<file path="config.mk">
export PLATFORM = asap7
export DESIGN_NAME = gray_counter_param
export DESIGN_NICKNAME = d
export VERILOG_FILES = /design/src/rtl/gray_pkg.sv /design/src/rtl/gray_counter_param_step.sv /design/src/rtl/gray_counter_param.sv
export SDC_FILE = /design/constraint.sdc
export NUM_CORES = 1
export LEC_CHECK = 0
export BUFFER_PORTS_ARGS = -buffer_cell BUFx2_ASAP7_75t_R
export CORE_MARGIN = 1
export CORE_UTILIZATION = 50
export CORNER = TC
export DETAILED_ROUTE_END_ITERATION = 7
export GPL_TIMING_DRIVEN = 0
export PLACE_DENSITY_LB_ADDON = 0.08
export SYNTH_ARGS = -nofsm -noshare
export SYNTH_HDL_FRONTEND = slang
export SYNTH_SLANG_ARGS = --single-unit
</file>
<file path="constraint.sdc">
# times in ps, capacitances in fF
create_clock -name i_clk -period 350 [get_ports i_clk]
set_input_delay 35 -clock i_clk [delete_from_list [all_inputs] [get_ports i_clk]]
set_output_delay 35 -clock i_clk [all_outputs]
set_load 10 [all_outputs]
</file>
<file path="src/rtl/gray_pkg.sv">
// Shared helpers for the parametrised Gray counter: width limits and
// binary <-> Gray conversion over the widest legal counter.
package gray_pkg;

   localparam int unsigned GRAY_MIN_WIDTH = 2;
   localparam int unsigned GRAY_MAX_WIDTH = 32;

   // True when a counter width lies inside the supported range.
   function automatic bit width_ok(input int unsigned width);
      return (width >= GRAY_MIN_WIDTH) && (width <= GRAY_MAX_WIDTH);
   endfunction

   // Binary to Gray: each bit is the XOR of itself and its upper neighbour.
   function automatic logic [GRAY_MAX_WIDTH-1:0] bin2gray(input logic [GRAY_MAX_WIDTH-1:0] bin);
      return bin ^ (bin >> 1);
   endfunction

   // Gray to binary: prefix XOR running from the MSB down. Zero-extended
   // upper bits contribute nothing, so narrower counters can use it as is.
   function automatic logic [GRAY_MAX_WIDTH-1:0] gray2bin(input logic [GRAY_MAX_WIDTH-1:0] gray);
      logic [GRAY_MAX_WIDTH-1:0] bin;
      bin[GRAY_MAX_WIDTH-1] = gray[GRAY_MAX_WIDTH-1];
      for (int i = GRAY_MAX_WIDTH - 2; i >= 0; i--) begin
         bin[i] = bin[i+1] ^ gray[i];
      end
      return bin;
   endfunction

endpackage

</file>
<file path="src/rtl/gray_counter_param_step.sv">
// Combinational step logic for gray_counter_param: given the current binary
// count, enable and direction, produce the next binary value, its Gray
// encoding and whether this step crosses a wrap point.
module gray_step
   import gray_pkg::*;
#(
   parameter int unsigned WIDTH = 4
) (
   input  logic [WIDTH-1:0] bin_q,
   input  logic             dir,
   input  logic             en,
   output logic [WIDTH-1:0] next_bin,
   output logic [WIDTH-1:0] next_gray,
   output logic             wrap
);

   // Step up or down by one with modular wrap; flag the all-ones/all-zeros crossing.
   always_comb begin
      // NOTE: defaults first so every path assigns every output -- otherwise a latch is inferred.
      next_bin = bin_q;
      wrap     = 1'b0;
      if (en) begin
         if (dir) begin
            next_bin = bin_q + 1'b1;
            wrap     = &bin_q;
         end else begin
            next_bin = bin_q - 1'b1;
            wrap     = ~|bin_q;
         end
      end
   end

   assign next_gray = WIDTH'(bin2gray(GRAY_MAX_WIDTH'(next_bin)));

endmodule

</file>
<file path="src/rtl/gray_counter_param.sv">
// Parametrised Gray-code counter with count enable, up/down direction,
// synchronous load and a one-cycle wrap pulse. All outputs are registered so
// o_gray can be sampled safely from another clock domain.
// Optional feature: define GRAY_CNT_BIN_OUT_EN to register the binary count
// on o_bin; without it o_bin is a constant zero with no flops behind it.
module gray_counter_param
   import gray_pkg::*;
#(
   parameter int unsigned                WIDTH   = 4,
   parameter logic [GRAY_MAX_WIDTH-1:0]  RST_VAL = '0
) (
   input  logic             i_clk,
   input  logic             i_rst_n,
   input  logic             i_en,
   input  logic             i_dir,
   input  logic             i_load,
   input  logic [WIDTH-1:0] i_load_val,
   output logic [WIDTH-1:0] o_gray,
   output logic [WIDTH-1:0] o_bin,
   output logic             o_wrap
);

   localparam logic [WIDTH-1:0] RST_BIN  = RST_VAL[WIDTH-1:0];
   localparam logic [WIDTH-1:0] RST_GRAY = WIDTH'(bin2gray(GRAY_MAX_WIDTH'(RST_BIN)));

   if (!width_ok(WIDTH)) begin : g_width_check
      $error("gray_counter_param: WIDTH must lie between GRAY_MIN_WIDTH and GRAY_MAX_WIDTH");
   end

   logic [WIDTH-1:0] bin_q;
   logic [WIDTH-1:0] step_bin;
   logic [WIDTH-1:0] step_gray;
   logic             step_wrap;
   logic [WIDTH-1:0] load_gray;
   logic [WIDTH-1:0] next_bin;
   logic [WIDTH-1:0] next_gray;
   logic             next_wrap;

   gray_step #(
      .WIDTH (WIDTH)
   ) u_step (
      .bin_q     (bin_q),
      .dir       (i_dir),
      .en        (i_en),
      .next_bin  (step_bin),
      .next_gray (step_gray),
      .wrap      (step_wrap)
   );

   // Load has priority over counting; a load never reports a wrap.
   assign load_gray = WIDTH'(bin2gray(GRAY_MAX_WIDTH'(i_load_val)));
   assign next_bin  = i_load ? i_load_val : step_bin;
   assign next_gray = i_load ? load_gray  : step_gray;
   assign next_wrap = i_load ? 1'b0       : step_wrap;

   // Count state and registered Gray/wrap outputs, updated together.
   always_ff @(posedge i_clk or negedge i_rst_n) begin
      if (!i_rst_n) begin
         bin_q  <= RST_BIN;
         o_gray <= RST_GRAY;
         o_wrap <= 1'b0;
      end else begin
         // NOTE: non-blocking so every register samples pre-edge values, whatever the statement order.
         bin_q  <= next_bin;
         o_gray <= next_gray;
         o_wrap <= next_wrap;
      end
   end

`ifdef GRAY_CNT_BIN_OUT_EN
   // Registered binary copy of the count, aligned with o_gray.
   always_ff @(posedge i_clk or negedge i_rst_n) begin
      if (!i_rst_n) begin
         o_bin <= RST_BIN;
      end else begin
         o_bin <= next_bin;
      end
   end
`else
   assign o_bin = '0;
`endif

endmodule

</file>
<file path="asap7_excerpts/config.mk">
# From asap7/config.mk (excerpt)
# A value set with ?= is a default, which the design's own settings replace.
export DONT_USE_CELLS          = *x1p*_ASAP7* *xp*_ASAP7*
export DONT_USE_CELLS          += SDF* ICG*
export IO_PLACER_H             ?= M4
export IO_PLACER_V             ?= M5
export PLACE_DENSITY ?= 0.60
export MIN_ROUTING_LAYER       ?= M2
export MIN_CLK_ROUTING_LAYER   ?= M4
export MAX_ROUTING_LAYER       ?= M7
</file>
<file path="asap7_excerpts/tech.lef">
# From asap7/lef/asap7_tech_1x_201209.lef (excerpt)
LAYER M1
  TYPE ROUTING ;
  DIRECTION VERTICAL ;
  PITCH 0.036 ;
  WIDTH 0.018 ;
END M1
LAYER M2
  TYPE ROUTING ;
  DIRECTION HORIZONTAL ;
  WIDTH 0.018 ;
  PITCH 0.045 0.036 ;
END M2
LAYER M3
  TYPE ROUTING ;
  DIRECTION VERTICAL ;
  PITCH 0.036 ;
  WIDTH 0.018 ;
END M3
LAYER M4
  TYPE ROUTING ;
  DIRECTION HORIZONTAL ;
  PITCH 0.048 ;
  WIDTH 0.024 ;
END M4
LAYER M5
  TYPE ROUTING ;
  DIRECTION VERTICAL ;
  PITCH 0.048 ;
  WIDTH 0.024 ;
END M5
LAYER M6
  TYPE ROUTING ;
  DIRECTION HORIZONTAL ;
  PITCH 0.064 ;
  WIDTH 0.032 ;
END M6
LAYER M7
  TYPE ROUTING ;
  DIRECTION VERTICAL ;
  PITCH 0.064 ;
  WIDTH 0.032 ;
  TYPE ROUTING ;
  DIRECTION VERTICAL ;
END M7
# From asap7/lef/asap7sc7p5t_28_R_1x_220121a.lef (excerpt)
SITE asap7sc7p5t
  CLASS CORE ;
  SIZE 0.054 BY 0.270 ;
END asap7sc7p5t
</file>
<file path="asap7_excerpts/setRC.tcl">
# From asap7/setRC.tcl (excerpt)
# kohm/um and fF/um, for estimates until the routed wires are extracted.
set_layer_rc -layer M2 -resistance 4.62311E-02 -capacitance 1.84542E-01
set_layer_rc -layer M3 -resistance 3.63251E-02 -capacitance 1.53955E-01
set_layer_rc -layer M4 -resistance 2.03083E-02 -capacitance 1.89434E-01
set_layer_rc -layer M5 -resistance 1.93005E-02 -capacitance 1.71593E-01
set_layer_rc -layer M6 -resistance 1.18619E-02 -capacitance 1.76146E-01
set_layer_rc -layer M7 -resistance 1.25311E-02 -capacitance 1.47030E-01
set_wire_rc -signal -resistance 3.23151E-02 -capacitance 1.73323E-01
set_wire_rc -clock -resistance 5.13971E-02 -capacitance 1.44549E-01
</file>
<file path="asap7_excerpts/cells.lib">
/* Parts of the Liberty data used for synthesis and timing (excerpt, values as in the source).
   Cells: for some kinds of gate, the type with the most total area after synthesis (run 1). It also
   covers part of the worst setup path after synthesis (run 1). Delay tables are given for some arcs
   of that path. Of an arc's conditions, only those that set its delay on the path are kept. Units
   and nominal conditions, the same in each file, are given once. Everything else is left out. */
/* asap7/lib/NLDM/asap7sc7p5t_AO_RVT_TT_nldm_211120.lib.gz */
library (asap7sc7p5t_AO_RVT_TT_nldm_211120) {
  delay_model : table_lookup;
  capacitive_load_unit (1,ff);
  leakage_power_unit : "1pW";
  time_unit : "1ps";
  voltage_unit : "1V";
  nom_temperature : 25;
  nom_voltage : 0.7;
  operating_conditions (PVT_0P7V_25C) {
    process : 1;
    temperature : 25;
    voltage : 0.7;
  }
  cell (AO21x1_ASAP7_75t_R) {
    area : 0.08748;
    leakage_power () {
      value : 121.333;
    }
    pin (Y) {
      direction : output;
      function : "(A1 * A2) + (B)";
    }
    pin (A1) {
      direction : input;
      capacitance : 0.556025;
      rise_capacitance : 0.556025;
      fall_capacitance : 0.547479;
    }
    pin (A2) {
      direction : input;
      capacitance : 0.57002;
      rise_capacitance : 0.57002;
      fall_capacitance : 0.56961;
    }
    pin (B) {
      direction : input;
      capacitance : 0.570737;
      rise_capacitance : 0.56451;
      fall_capacitance : 0.570737;
    }
  }
}
/* asap7/lib/NLDM/asap7sc7p5t_SEQ_RVT_TT_nldm_220123.lib */
library (asap7sc7p5t_SEQ_RVT_TT_nldm_220123) {
  lu_table_template (delay_template_7x7) {
    variable_1 : input_net_transition;
    variable_2 : total_output_net_capacitance;
  }
  cell (DFFASRHQNx1_ASAP7_75t_R) {
    area : 0.37908;
    leakage_power () {
      value : 288.555;
    }
    pin (QN) {
      direction : output;
      function : "IQN";
      timing () {
        related_pin : "CLK";
        timing_sense : non_unate;
        timing_type : rising_edge;
        cell_fall (delay_template_7x7) {
          index_1 ("5, 10, 20, 40, 80, 160, 320");
          index_2 ("0.72, 1.44, 2.88, 5.76, 11.52, 23.04, 46.08");
          values ( \
            "52.3163, 58.133, 67.2161, 80.6453, 102.26, 141.037, 216.121", \
            "54.0278, 59.8579, 68.9454, 82.3745, 103.994, 142.767, 217.848", \
            "57.3852, 63.2169, 72.3062, 85.7377, 107.359, 146.133, 221.215", \
            "63.0432, 68.8819, 77.9739, 91.4094, 113.046, 151.79, 226.828", \
            "71.2421, 77.1001, 86.1947, 99.6339, 121.274, 160.028, 235.072", \
            "82.509, 88.3227, 97.4044, 110.844, 132.466, 171.227, 246.26", \
            "97.6352, 103.419, 112.47, 125.896, 147.549, 186.348, 261.403" \
          );
        }
      }
    }
    pin (CLK) {
      direction : input;
      capacitance : 0.462899;
      rise_capacitance : 0.462899;
      fall_capacitance : 0.461096;
    }
    pin (D) {
      direction : input;
      capacitance : 0.561679;
      rise_capacitance : 0.561679;
      fall_capacitance : 0.558755;
    }
    pin (RESETN) {
      direction : input;
      capacitance : 0.73979;
      rise_capacitance : 0.73979;
      fall_capacitance : 0.737324;
    }
    pin (SETN) {
      direction : input;
      capacitance : 1.07945;
      rise_capacitance : 1.07724;
      fall_capacitance : 1.07945;
    }
    ff (IQN,IQNN) {
      clear : "!SETN";
      clocked_on : "CLK";
      next_state : "!D";
      preset : "!RESETN";
    }
  }
}
/* asap7/lib/NLDM/asap7sc7p5t_SIMPLE_RVT_TT_nldm_211120.lib.gz */
library (asap7sc7p5t_SIMPLE_RVT_TT_nldm_211120) {
  lu_table_template (delay_template_7x7_x1) {
    variable_1 : input_net_transition;
    variable_2 : total_output_net_capacitance;
  }
  cell (AND2x2_ASAP7_75t_R) {
    area : 0.08748;
    pin (Y) {
      direction : output;
      function : "(A * B)";
      timing () {
        related_pin : "B";
        timing_sense : positive_unate;
        timing_type : combinational;
        cell_rise (delay_template_7x7_x1) {
          index_1 ("5, 10, 20, 40, 80, 160, 320");
          index_2 ("1.44, 2.88, 5.76, 11.52, 23.04, 46.08, 92.16");
          values ( \
            "19.3874, 22.9997, 29.2926, 41.028, 63.9819, 109.645, 200.823", \
            "21.042, 24.6474, 30.9179, 42.684, 65.5665, 111.298, 202.421", \
            "24.0901, 27.6689, 33.958, 45.7099, 68.6626, 114.338, 205.529", \
            "29.1856, 32.8519, 39.2134, 50.9233, 73.883, 119.549, 210.757", \
            "35.9253, 39.6315, 46.0417, 57.8838, 80.9535, 126.654, 217.862", \
            "44.7857, 48.6958, 55.1477, 66.9493, 90.0904, 136.087, 227.247", \
            "55.5272, 59.9823, 66.7524, 78.5316, 101.355, 147.208, 238.648" \
          );
        }
      }
    }
    pin (A) {
      direction : input;
      capacitance : 0.483326;
      rise_capacitance : 0.483326;
      fall_capacitance : 0.470103;
    }
    pin (B) {
      direction : input;
      capacitance : 0.526322;
      rise_capacitance : 0.526025;
      fall_capacitance : 0.526322;
    }
  }
  cell (XOR2x2_ASAP7_75t_R) {
    area : 0.16038;
    leakage_power () {
      value : 239.295;
    }
    pin (Y) {
      direction : output;
      function : "(A * !B) + (!A * B)";
      timing () {
        related_pin : "B";
        timing_sense : negative_unate;
        timing_type : combinational;
        when : "A";
        cell_rise (delay_template_7x7_x1) {
          index_1 ("5, 10, 20, 40, 80, 160, 320");
          index_2 ("1.44, 2.88, 5.76, 11.52, 23.04, 46.08, 92.16");
          values ( \
            "32.5345, 36.3248, 42.84, 54.7157, 77.7193, 123.356, 214.509", \
            "34.2749, 38.0655, 44.5554, 56.4433, 79.4343, 125.095, 216.234", \
            "37.7394, 41.5295, 48.0387, 59.902, 82.9035, 128.555, 219.702", \
            "43.6157, 47.4716, 53.9766, 65.8144, 88.7999, 134.452, 225.6", \
            "52.0016, 55.7896, 62.2897, 74.1808, 97.1982, 142.854, 233.986", \
            "63.9462, 67.7605, 74.2719, 86.1931, 109.219, 154.952, 246.014", \
            "81.2097, 85.0174, 91.5746, 103.507, 126.559, 172.199, 263.328" \
          );
        }
      }
    }
    pin (A) {
      direction : input;
      capacitance : 0.920837;
      rise_capacitance : 0.839147;
      fall_capacitance : 0.920837;
    }
    pin (B) {
      direction : input;
      capacitance : 0.972031;
      rise_capacitance : 0.972031;
      fall_capacitance : 0.964337;
    }
  }
}
</file>
# Use of the excerpt's cells after synthesis (run 1)
# synth_cells_by_type
cell_type,n,total_area_um2
DFFASRHQNx1,8,3.033
XOR2x2,5,0.802
AO21x1,7,0.612
AND2x2,5,0.437
types not in the excerpt (16),35,3.149
total,60,8.034

# Worst setup path after synthesis (run 1), arc by arc
# Ideal clock, no wire load.
# synth_path_start
kind,register to register
launch_clk_at_ps,0.0
# synth_path_arcs
cell_type,pins,edge_in_out,in_slew_ps,fanout,load_cap_fF,arc_delay_ps,t_out_ps
DFFASRHQNx1,CLK -> QN,rise -> fall,0.0,3,3.86,70.0,70.0
INVx4,A -> Y,fall -> rise,44.4,2,2.56,14.9,85.0
FAx1,B -> CON,rise -> fall,16.8,1,0.96,20.9,105.8
XOR2x2,B -> Y,fall -> rise,26.3,1,0.53,37.2,143.0
AND2x2,B -> Y,rise -> rise,9.3,1,0.94,19.6,162.6
XNOR2x2,B -> Y,rise -> fall,9.8,3,3.61,40.7,203.2
XNOR2x1,A -> Y,fall -> fall,19.4,1,0.58,22.0,225.3
OA21x2,A2 -> Y,fall -> fall,13.1,1,0.56,24.0,249.2
# synth_path_end
arrival_ps,249.2
t_required_ps,341.6
setup_slack_ps,92.3

==> flow_metrics.tcl, run 1 <==
set metrics [dict create \
    rr_endpoint "o_gray[2]$_DFF_PN0_" \
    grt_pass1_vias 503 \
    combPwrFrac 0.517 \
    fillCellCount 92 \
    finalPower_uw 99.17 \
    hpwlAfterDp_um 96.90 \
    run_status "completed" \
    cts_tree "done" \
    drcViolationCount 0 \
    reg2reg_depth 7 \
    grt_pass1_wl_um 193 \
    p_sw_frac 0.4188 \
    slew_viol_final 0 \
    slew_headroom 0.8388 \
    seqPwrFrac 0.308 \
    ys_types 20 \
    gp_congestion 0.5029 \
    r2r_slack_ps 82 \
    final_cell_mix "BUFx2 (23), DFFASRHQNx1 (8), TIEHIx1 (8)" \
    wirelength_um 112 \
    finClkSkew_ps 1.484 \
    synth_warnings 1 \
    post_cts.repair.setup_buffers 0 \
    vias 503 \
    core_um2 14.90 \
    synth.avg_cell_area_um2 0.1339 \
    ys_seq_elements 8 \
    grt_overflow 0 \
    start_util 0.5392 \
    clock_path_buffers 2 \
    min_path_type "in -> async" \
    nNetsFinal 99 \
    finalSetupTns_ps 0 \
    num_rows 14 \
    cp-end-kind "flip-flop" \
    route.m3.wl_um 49 \
    leakage_uw 0.006808 \
    crit_type "reg -> reg" \
    ios 18 \
    final_common_cell "BUFx2" \
    cts_sinks 8 \
    crit_path_max_fanout 3 \
    max-vdd-ir-drop_v 0.002025 \
    dieArea_um2 36.10 \
    post-route-period-util 0.7669 \
    start_kind "flip-flop" \
    clock_power_share 0.175 \
    area_growth_pct 31.03 \
    required_ps 370 \
    grt_usage 0.04543 \
    clk_latency_ps 37 \
    drt_iter0_drc 13 \
    rsz0062_at_grt "no" \
    num_antenna_cells 0 \
    clk_pin_slew_ps 15 \
    intPower_uw 57.63 \
    maxCapViolCount 0 \
    synth.cell_area_um2 8.034 \
    hold_viol 0 \
    grt_max_degree 11 \
    regToRegStartpoint "bin_q[0]$_DFF_PN0_" \
    synthCells 60 \
    powerDensity_mw_per_mm2 9421 \
    m4_length_um 12 \
    die_y_um 6.008 \
    cts_resized 0 \
    htreeDepth 1 \
    fmax_ghz 3.726 \
    crit_arrival_ps 288 \
    finalSetupViolations 0 \
    cts_buffers 3 \
    routedWlPerCell_um 0.9739 \
    hold_buffers 1 \
    io_buffers 13 \
    p_switching_uw 41.53 \
    ys_seq_area_frac 0.3775 \
    root_buffer "BUFx2" \
    wl_m2_um 40 \
    worst_pin_slew_ps 51.58 \
    vias_per_cell 4.374 \
    die_w_um 6.008 \
    fin_crit_ps 268.4 \
    detail-route-antenna-nets 0 \
    first_pass_iters 3 \
    drive_above_1_share 0.4598 \
]
worst max-delay path: stages (launching register included):
cell,delay (ps)
DFFASRHQNx1,76
INVx4,16
FAx1,22
XOR2x2,38
AND2x2,20
XNOR2x2,42
XNOR2x1,15
OA21x2,22
per-layer routing:
layer	global-route usage	vias to the layer above	part of all wire
M6	0	0	0
M7	0	-	0
M1	-	212	-
M3	0.07130	23	0.44
M5	0.04342	0	0.080
M2	0.08952	258	0.36
M4	0.02533	10	0.11
synthesized netlist by cell type, drive strengths merged:
| cell type | count | area share |
|---|---|---|
| NOR2 | 3 | 0.033 |
| OAI21 | 1 | 0.015 |
| INV | 10 | 0.065 |
| NAND2 | 2 | 0.022 |
| FA | 1 | 0.025 |
| TIEHI | 1 | 0.0054 |
| XNOR2 | 5 | 0.11 |
| XOR2 | 5 | 0.10 |
| AO21 | 7 | 0.076 |
| AND2 | 5 | 0.054 |
| AND3 | 1 | 0.011 |
| DFFASRHQN | 8 | 0.38 |
| TIELO | 1 | 0.0054 |
| BUF | 6 | 0.054 |
| AND4 | 2 | 0.025 |
| OA21 | 2 | 0.025 |
cells by family (layout without fill, tap and decap cells):
logic type / after synthesis / after routing / share of synthesized area
and+or+nand+nor: 13 / 13 / 0.1452
AOI/OAI and AO/OA: 10 / 10 / 0.1162
buffers and inverters: 16 / 33 / 0.1198
adders and majority gates: 1 / 1 / 0.02541
other: 2 / 12 / 0.01089
xor gates and xnor gates: 10 / 10 / 0.2051
DFF: 8 / 8 / 0.3775
sequential cells by signal, summed over array words and instances (netlist names):
signal / cells
bin_q: 4
o_gray: 3
o_wrap: 1
stage by stage:
stage / worst slack, ps / cells / hold WS, ps / util / instance area (µm²)
6_report: 81.60 / 115 / 8.993 / 0.7065 / 10.53
5_1_grt: 72.74 / 115 / 8.722 / 0.7065 / 10.53
4_1_cts: 81.23 / 115 / 8.760 / 0.7065 / 10.53
3_5_place_dp: 85.20 / 111 / 34.97 / 0.6869 / 10.24
3_3_place_gp: 86.08 / 111 / 34.80 / 0.6869 / 10.24
2_1_floorplan: 92.34 / 70 / 13.84 / - / 8.471
layout make-up:
class | count | area (µm²) | area share
Multi-Input combinational cell | 34 | 3.951 | 0.3753
Sequential cell | 8 | 3.033 | 0.2881
Timing Repair Buffer | 14 | 1.021 | 0.09695
Tap cell | 28 | 0.8165 | 0.07756
Inverter | 10 | 0.5249 | 0.04986
Tie cell | 12 | 0.5249 | 0.04986
Buffer | 6 | 0.4374 | 0.04155
Clock buffer | 3 | 0.2187 | 0.02078
power by group through the flow:
stage	combinational (µW)	clock, µW	sequential, µW
floorplan	43.1	0	30.8
global placement	51.0	0	30.9
detailed placement	51.2	0	31.0
CTS	51.5	17.5	30.6
global route	53.4	18.5	30.8
finish	51.3	17.4	30.5
how the worst max path moves through the flow:
stage / from / to / slack, ps
CTS: bin_q[0]$_DFF_PN0_ / o_gray[2]$_DFF_PN0_ / 81
global placement: bin_q[0]$_DFF_PN0_ / o_gray[2]$_DFF_PN0_ / 86
detailed placement: bin_q[0]$_DFF_PN0_ / o_gray[2]$_DFF_PN0_ / 85
finish: bin_q[0]$_DFF_PN0_ / o_gray[2]$_DFF_PN0_ / 82
global route: bin_q[0]$_DFF_PN0_ / o_gray[2]$_DFF_PN0_ / 73
floorplan: bin_q[0]$_DFF_PN0_ / o_gray[2]$_DFF_PN0_ / 92
(Power assumes the default switching activity.)
==> run 2, diff against run 1 <==
ABC_AREA = 1   (was unset)
CORE_UTILIZATION = 52   (was 50)
clock period = 272 ps   (was 350 ps; I/O delays follow)
==> run 2 against run 1 <==
Final cell count grew 18%. Die area grew 9.5%. Critical endpoint is now o_gray[0]$_DFF_PN0_. Sequential power grew 26%.
==> flow_metrics.tcl, run 2 <==
set metrics [dict create \
    run_status "completed" \
    num_antenna_cells 0 \
    crit_arrival_ps 281 \
    crit_start "bin_q[0]$_DFF_PN0_" \
    largest_reg_flops 4 \
    max-vdd-ir-drop_v 0.003625 \
    drt_iter0_drc 10 \
    hold_viol 0 \
    regToRegStartpoint "bin_q[0]$_DFF_PN0_" \
    route.m3.wl_um 84 \
    vias_per_cell 4.941 \
    leakage_uw 0.008251 \
    gp_congestion 0.4805 \
    clk_latency_ps 38 \
    ys_seq_elements 8 \
    num_rows 15 \
    top_regs "bin_q x4, o_gray x3, o_wrap x1" \
    synth_common_cells "INVx1 (9), DFFASRHQNx1 (8), OAI21x1 (8)" \
    synth_top_area_cell "DFFASRHQNx1" \
    ys_types 27 \
    wl_m2_um 51 \
    vias 672 \
    drive_above_1_share 0.4340 \
    top_register "bin_q" \
    highest_layer "M5" \
    grt_usage 0.05455 \
    post-synth-top-count-cell "INVx1" \
    crit_path_end "o_gray[0]$_DFF_PN0_" \
    cts_tree "done" \
    io_buffers 11 \
    drcViolationCount 0 \
    final_cell_mix "BUFx2 (23), INVx1 (9), OAI21x1 (8), DFFASRHQNx1 (8), TIEHIx1 (8)" \
    grt_overflow 0 \
    whs_ps 10.57 \
    synth-main-ff-cell "DFFASRHQNx1" \
    post-route-util 0.7308 \
    htreeDepth 1 \
    synth_top_cell_area_share 0.3171 \
    fmax_ghz 3.856 \
    detail-route-antenna-nets 0 \
    finClkSkew_ps 2.289 \
    min_path_type "in -> reg" \
    fillCellCount 98 \
    required_ps 293 \
    root_buffer "BUFx2" \
    finalSetupTns_ps 0 \
    clk_pin_slew_ps 15 \
    routedWlPerCell_um 1.162 \
    powerDensity_mw_per_mm2 10230 \
    start_kind "flip-flop" \
    crit_type "reg -> reg" \
    post-route-period-util 0.9534 \
    yosys-top-cells-area "DFFASRHQNx1 (32%), OAI21x1 (9.8%), AOI21x1 (4.9%), AND2x2 (4.6%), BUFx2 (4.6%)" \
    slew_headroom 0.8046 \
    core_um2 17.06 \
    die_w_um 6.288 \
    worst_pin_slew_ps 62.54 \
    clock_path_buffers 2 \
    hpwlAfterDp_um 126.5 \
    die_y_um 6.288 \
    grt_pass1_vias 721 \
    dieArea_um2 39.54 \
    final_common_cell "BUFx2" \
    grt_max_degree 11 \
    maxCapViolCount 0 \
    cts_sinks 8 \
    synth_warnings 1 \
    area_growth_pct 30.34 \
    synth.avg_cell_area_um2 0.1275 \
    cts_buffers 3 \
    async_reset_ff_frac 1.000 \
    ios 18 \
    start_util 0.5606 \
    synth.cell_area_um2 9.564 \
    rr_endpoint "o_gray[0]$_DFF_PN0_" \
    crit_path_max_fanout 4 \
    ys_seq_area_frac 0.3171 \
    wirelength_um 158 \
    slew_viol_final 0 \
    cp-end-kind "flip-flop" \
    r2r_slack_ps 13 \
    m4_length_um 12 \
    grt_pass1_wl_um 277 \
    synthCells 75 \
    nNetsFinal 118 \
    reg2reg_depth 8 \
    cts_resized 0 \
    first_pass_iters 2 \
    fin_crit_ps 259.3 \
    finalSetupViolations 0 \
]
## run 2: metal layers
layer  up-vias  GRT usage
M1         275          -
M2         350    0.09287
M3          37     0.1173
M4          10    0.02165
M5           0    0.03372
M6           0          0
M7           -          0
## run 2: critical path: stages (launching register included)
cell         delay [ps]
DFFASRHQNx1          70
INVx1                23
FAx1                 49
INVx1                14
NAND2x1              15
OAI21x1              17
NAND2x1              13
AND3x1               25
AO21x1               16
## run 2: timing repair
item | CTS | global route
hold buffers | 3 | 0
endpoints found under the hold margin | 8 | 0
setup buffers | 0 | 4
setup endpoints to repair | 0 | 2
## run 2: cell type report
class	count	area, µm²	area share
inverters	12	0.6124	0.04912
well taps	30	0.8748	0.07018
clock buffers	3	0.2187	0.01754
plain buffers	7	0.5832	0.04678
flip-flops and latches	8	3.033	0.2433
repair buffers	18	1.371	0.1099
tie cells	12	0.5249	0.04211
multi-input cells	46	5.249	0.4211
## run 2: kinds of logic (layout without fill, tap and decap cells)
group                    Yosys count  after routing  synth area share
adder cells (fa/ha/maj)            1              1           0.02134
AO/OA/AOI/OAI                     18             18            0.2088
XOR/XNOR                           2              2           0.03506
AND/OR/NAND/NOR                   25             25            0.2835
buffers and inverters             19             40            0.1250
flip-flops                         8              8            0.3171
other                              2             12          0.009146
## run 2: metrics by stage
step / std cells / total power [µW] / area (µm²) / setup slack [ps]
detailed placement: 126 / 101.2 / 11.68 / 4.115
global placement: 126 / 100.6 / 11.68 / 5.907
global route: 136 / 132.4 / 12.47 / -0.01252
floorplan: 85 / 91.35 / 10.00 / 15.14
CTS: 132 / 124.7 / 12.12 / 2.055
finish: 136 / 127.5 / 12.47 / 12.69
## run 2: how the worst min path moves through the flow
stage	startpoint	end	cells past startpoint
detailed placement	i_rst_n	o_gray[1]$_DFF_PN0_	1
finish	i_en	o_wrap$_DFF_PN0_	2
CTS	i_en	o_wrap$_DFF_PN0_	2
floorplan	i_rst_n	bin_q[0]$_DFF_PN0_	0
global placement	i_rst_n	o_gray[1]$_DFF_PN0_	1
global route	i_en	o_wrap$_DFF_PN0_	2
## run 2: power by group
part / internal [µW] / switching [µW] / total (µW)
sequential: 34.2 / 4.07 / 38.3
combinational: 24.6 / 41.8 / 66.4
clock: 11.3 / 11.5 / 22.8
total: 70.1 / 57.4 / 127
==> run 3, diff against run 2 <==
ABC_CLOCK_PERIOD_IN_PS = 290   (was unset)
PLACE_DENSITY = 0.9   (was unset)
PLACE_DENSITY_LB_ADDON = unset   (was 0.08)
clock period = 290 ps   (was 272 ps; I/O delays follow)
==> run 3 against run 2 <==
Wire length decreased by 14%. Critical endpoint unchanged. Flip-flop and latch count unchanged. Clock-buffer cell count unchanged. Critical path depth unchanged.
==> flow_metrics.tcl, run 3 (synthesis results as in run 2) <==
set metrics [dict create \
    grt_usage 0.04804 \
    clk_pin_slew_ps 15 \
    finalSetupTns_ps 0 \
    rsz0062_at_grt "no" \
    vias 595 \
    ios 18 \
    nNetsFinal 112 \
    grt_pass1_wl_um 237 \
    post-route-util 0.7017 \
    required_ps 311 \
    postLayoutCellArea_um2 11.97 \
    crit_arrival_ps 294 \
    place_area_um2 11.68 \
    cp-end-kind "flip-flop" \
    p_switching_uw 52.29 \
    maxCapViolCount 0 \
    hpwlAfterDp_um 123.7 \
    routedWlPerCell_um 1.046 \
    die_w_um 6.288 \
    intPower_uw 62.93 \
    powerDensity_mw_per_mm2 9626 \
    cts_sinks 8 \
    cts_buffers 3 \
    cts_tree "done" \
    die_y_um 6.288 \
    combPwrFrac 0.507 \
    io_buffers 11 \
    finalSetupViolations 0 \
    top_register "bin_q" \
    crit_path_max_fanout 4 \
    drive_above_1_share 0.4000 \
    fmax_ghz 3.659 \
    place_ws_ps 18.52 \
    worst_pin_slew_ps 60.79 \
    top_regs "bin_q x4, o_gray x3, o_wrap x1" \
    seqPwrFrac 0.313 \
    wirelength_um 136 \
    gp_congestion 0.4773 \
    clock_power_share 0.180 \
    drt_iter0_drc 4 \
    grt_max_degree 11 \
    clk_latency_ps 37 \
    drcViolationCount 0 \
    final_cell_mix "BUFx2 (21), INVx1 (9), OAI21x1 (8), DFFASRHQNx1 (8), TIEHIx1 (8)" \
    start_kind "flip-flop" \
    grt_pass1_vias 614 \
    reg2reg_depth 8 \
    num_rows 15 \
    largest_reg_flops 4 \
    post-route-period-util 0.9425 \
    vias_per_cell 4.577 \
    start_util 0.5606 \
    slew_viol_final 0 \
    leakage_uw 0.007691 \
    dieArea_um2 39.54 \
    core_um2 17.06 \
    crit_type "reg -> reg" \
    cts_resized 0 \
    num_antenna_cells 0 \
    fin_crit_ps 273.3 \
    root_buffer "BUFx2" \
    slew_headroom 0.8100 \
    p_sw_frac 0.4538 \
    grt_overflow 0 \
    worst_slack_ps 16.68 \
    htreeDepth 1 \
    detail-route-antenna-nets 0 \
    final_common_cell "BUFx2" \
    first_pass_iters 2 \
    min_path_type "in -> async" \
    hold_viol 0 \
    area_growth_pct 25.16 \
    clock_path_buffers 2 \
    finClkSkew_ps 1.960 \
    max-vdd-ir-drop_v 0.002497 \
    run_status "completed" \
]
## run 3: changes by cell type in the layout (fill, tap and decap cells not counted), sizes merged
cell and delta:
BUF -6
## run 3: critical path, cell delays in order, from the launching register on
cell and delay (ps):
DFFASRHQNx1 73, INVx1 23, FAx1 56, INVx1 15
NAND2x1 12, OAI21x1 13, OR2x2 25, AND3x1 23
AO21x1 17
## run 3: power by group through the flow
stage / combinational [µW] / sequential [µW] / clock (µW)
2_1_floorplan: 49.3 / 36.4 / 0
3_3_place_gp: 57.6 / 36.5 / 0
3_5_place_dp: 58.2 / 36.7 / 0
4_1_cts: 58.6 / 36.1 / 20.8
5_1_grt: 60.9 / 36.4 / 22.1
6_report: 58.4 / 36.1 / 20.7
## run 3: metrics by stage
| stage | std cells | hold WS [ps] | total power (µW) |
|---|---|---|---|
| final | 130 | 2.381 | 115.2 |
| after detailed placement | 126 | 28.57 | 94.94 |
| after floorplan | 85 | 7.837 | 85.68 |
| after CTS | 130 | 2.688 | 115.6 |
| after global routing | 130 | 2.087 | 119.4 |
| after global placement | 126 | 28.43 | 94.10 |
## run 3: final cells by class
type / count / area, µm²
multi-input cells: 46 / 5.249
inverters: 12 / 0.6124
clock buffers: 3 / 0.2187
well taps: 30 / 0.8748
plain buffers: 7 / 0.5832
repair buffers: 12 / 0.8748
tie cells: 12 / 0.5249
fillers: 108 / 5.088
flip-flops and latches: 8 / 3.033
## run 3: path summary, 6_finish.rpt
kind | end | slack [ps] | start
setup / recovery | o_gray[0]$_DFF_PN0_ | 17 | bin_q[0]$_DFF_PN0_
hold / removal | o_gray[1]$_DFF_PN0_ | 2 | i_rst_n
setup reg to reg | o_gray[0]$_DFF_PN0_ | 17 | bin_q[0]$_DFF_PN0_
hold reg to reg | o_wrap$_DFF_PN0_ | 81 | bin_q[3]$_DFF_PN0_
max in group asynchronous | o_gray[2]$_DFF_PN0_ | 274 | i_rst_n
min in group i_clk | o_wrap$_DFF_PN0_ | 12 | i_en
## run 3: repair_timing
action                                 CTS  global route
setup buffers                            0             0
endpoints found under the hold margin    8             0
hold buffers                             1             0
## run 3: layer usage
metal,routed length (µm),vias up,track usage
M3,71,24,0.09539
M1,-,262,-
M4,5,13,0.01546
M7,0,-,0
M5,12,0,0.04531
M2,47,296,0.08060
M6,0,0,0
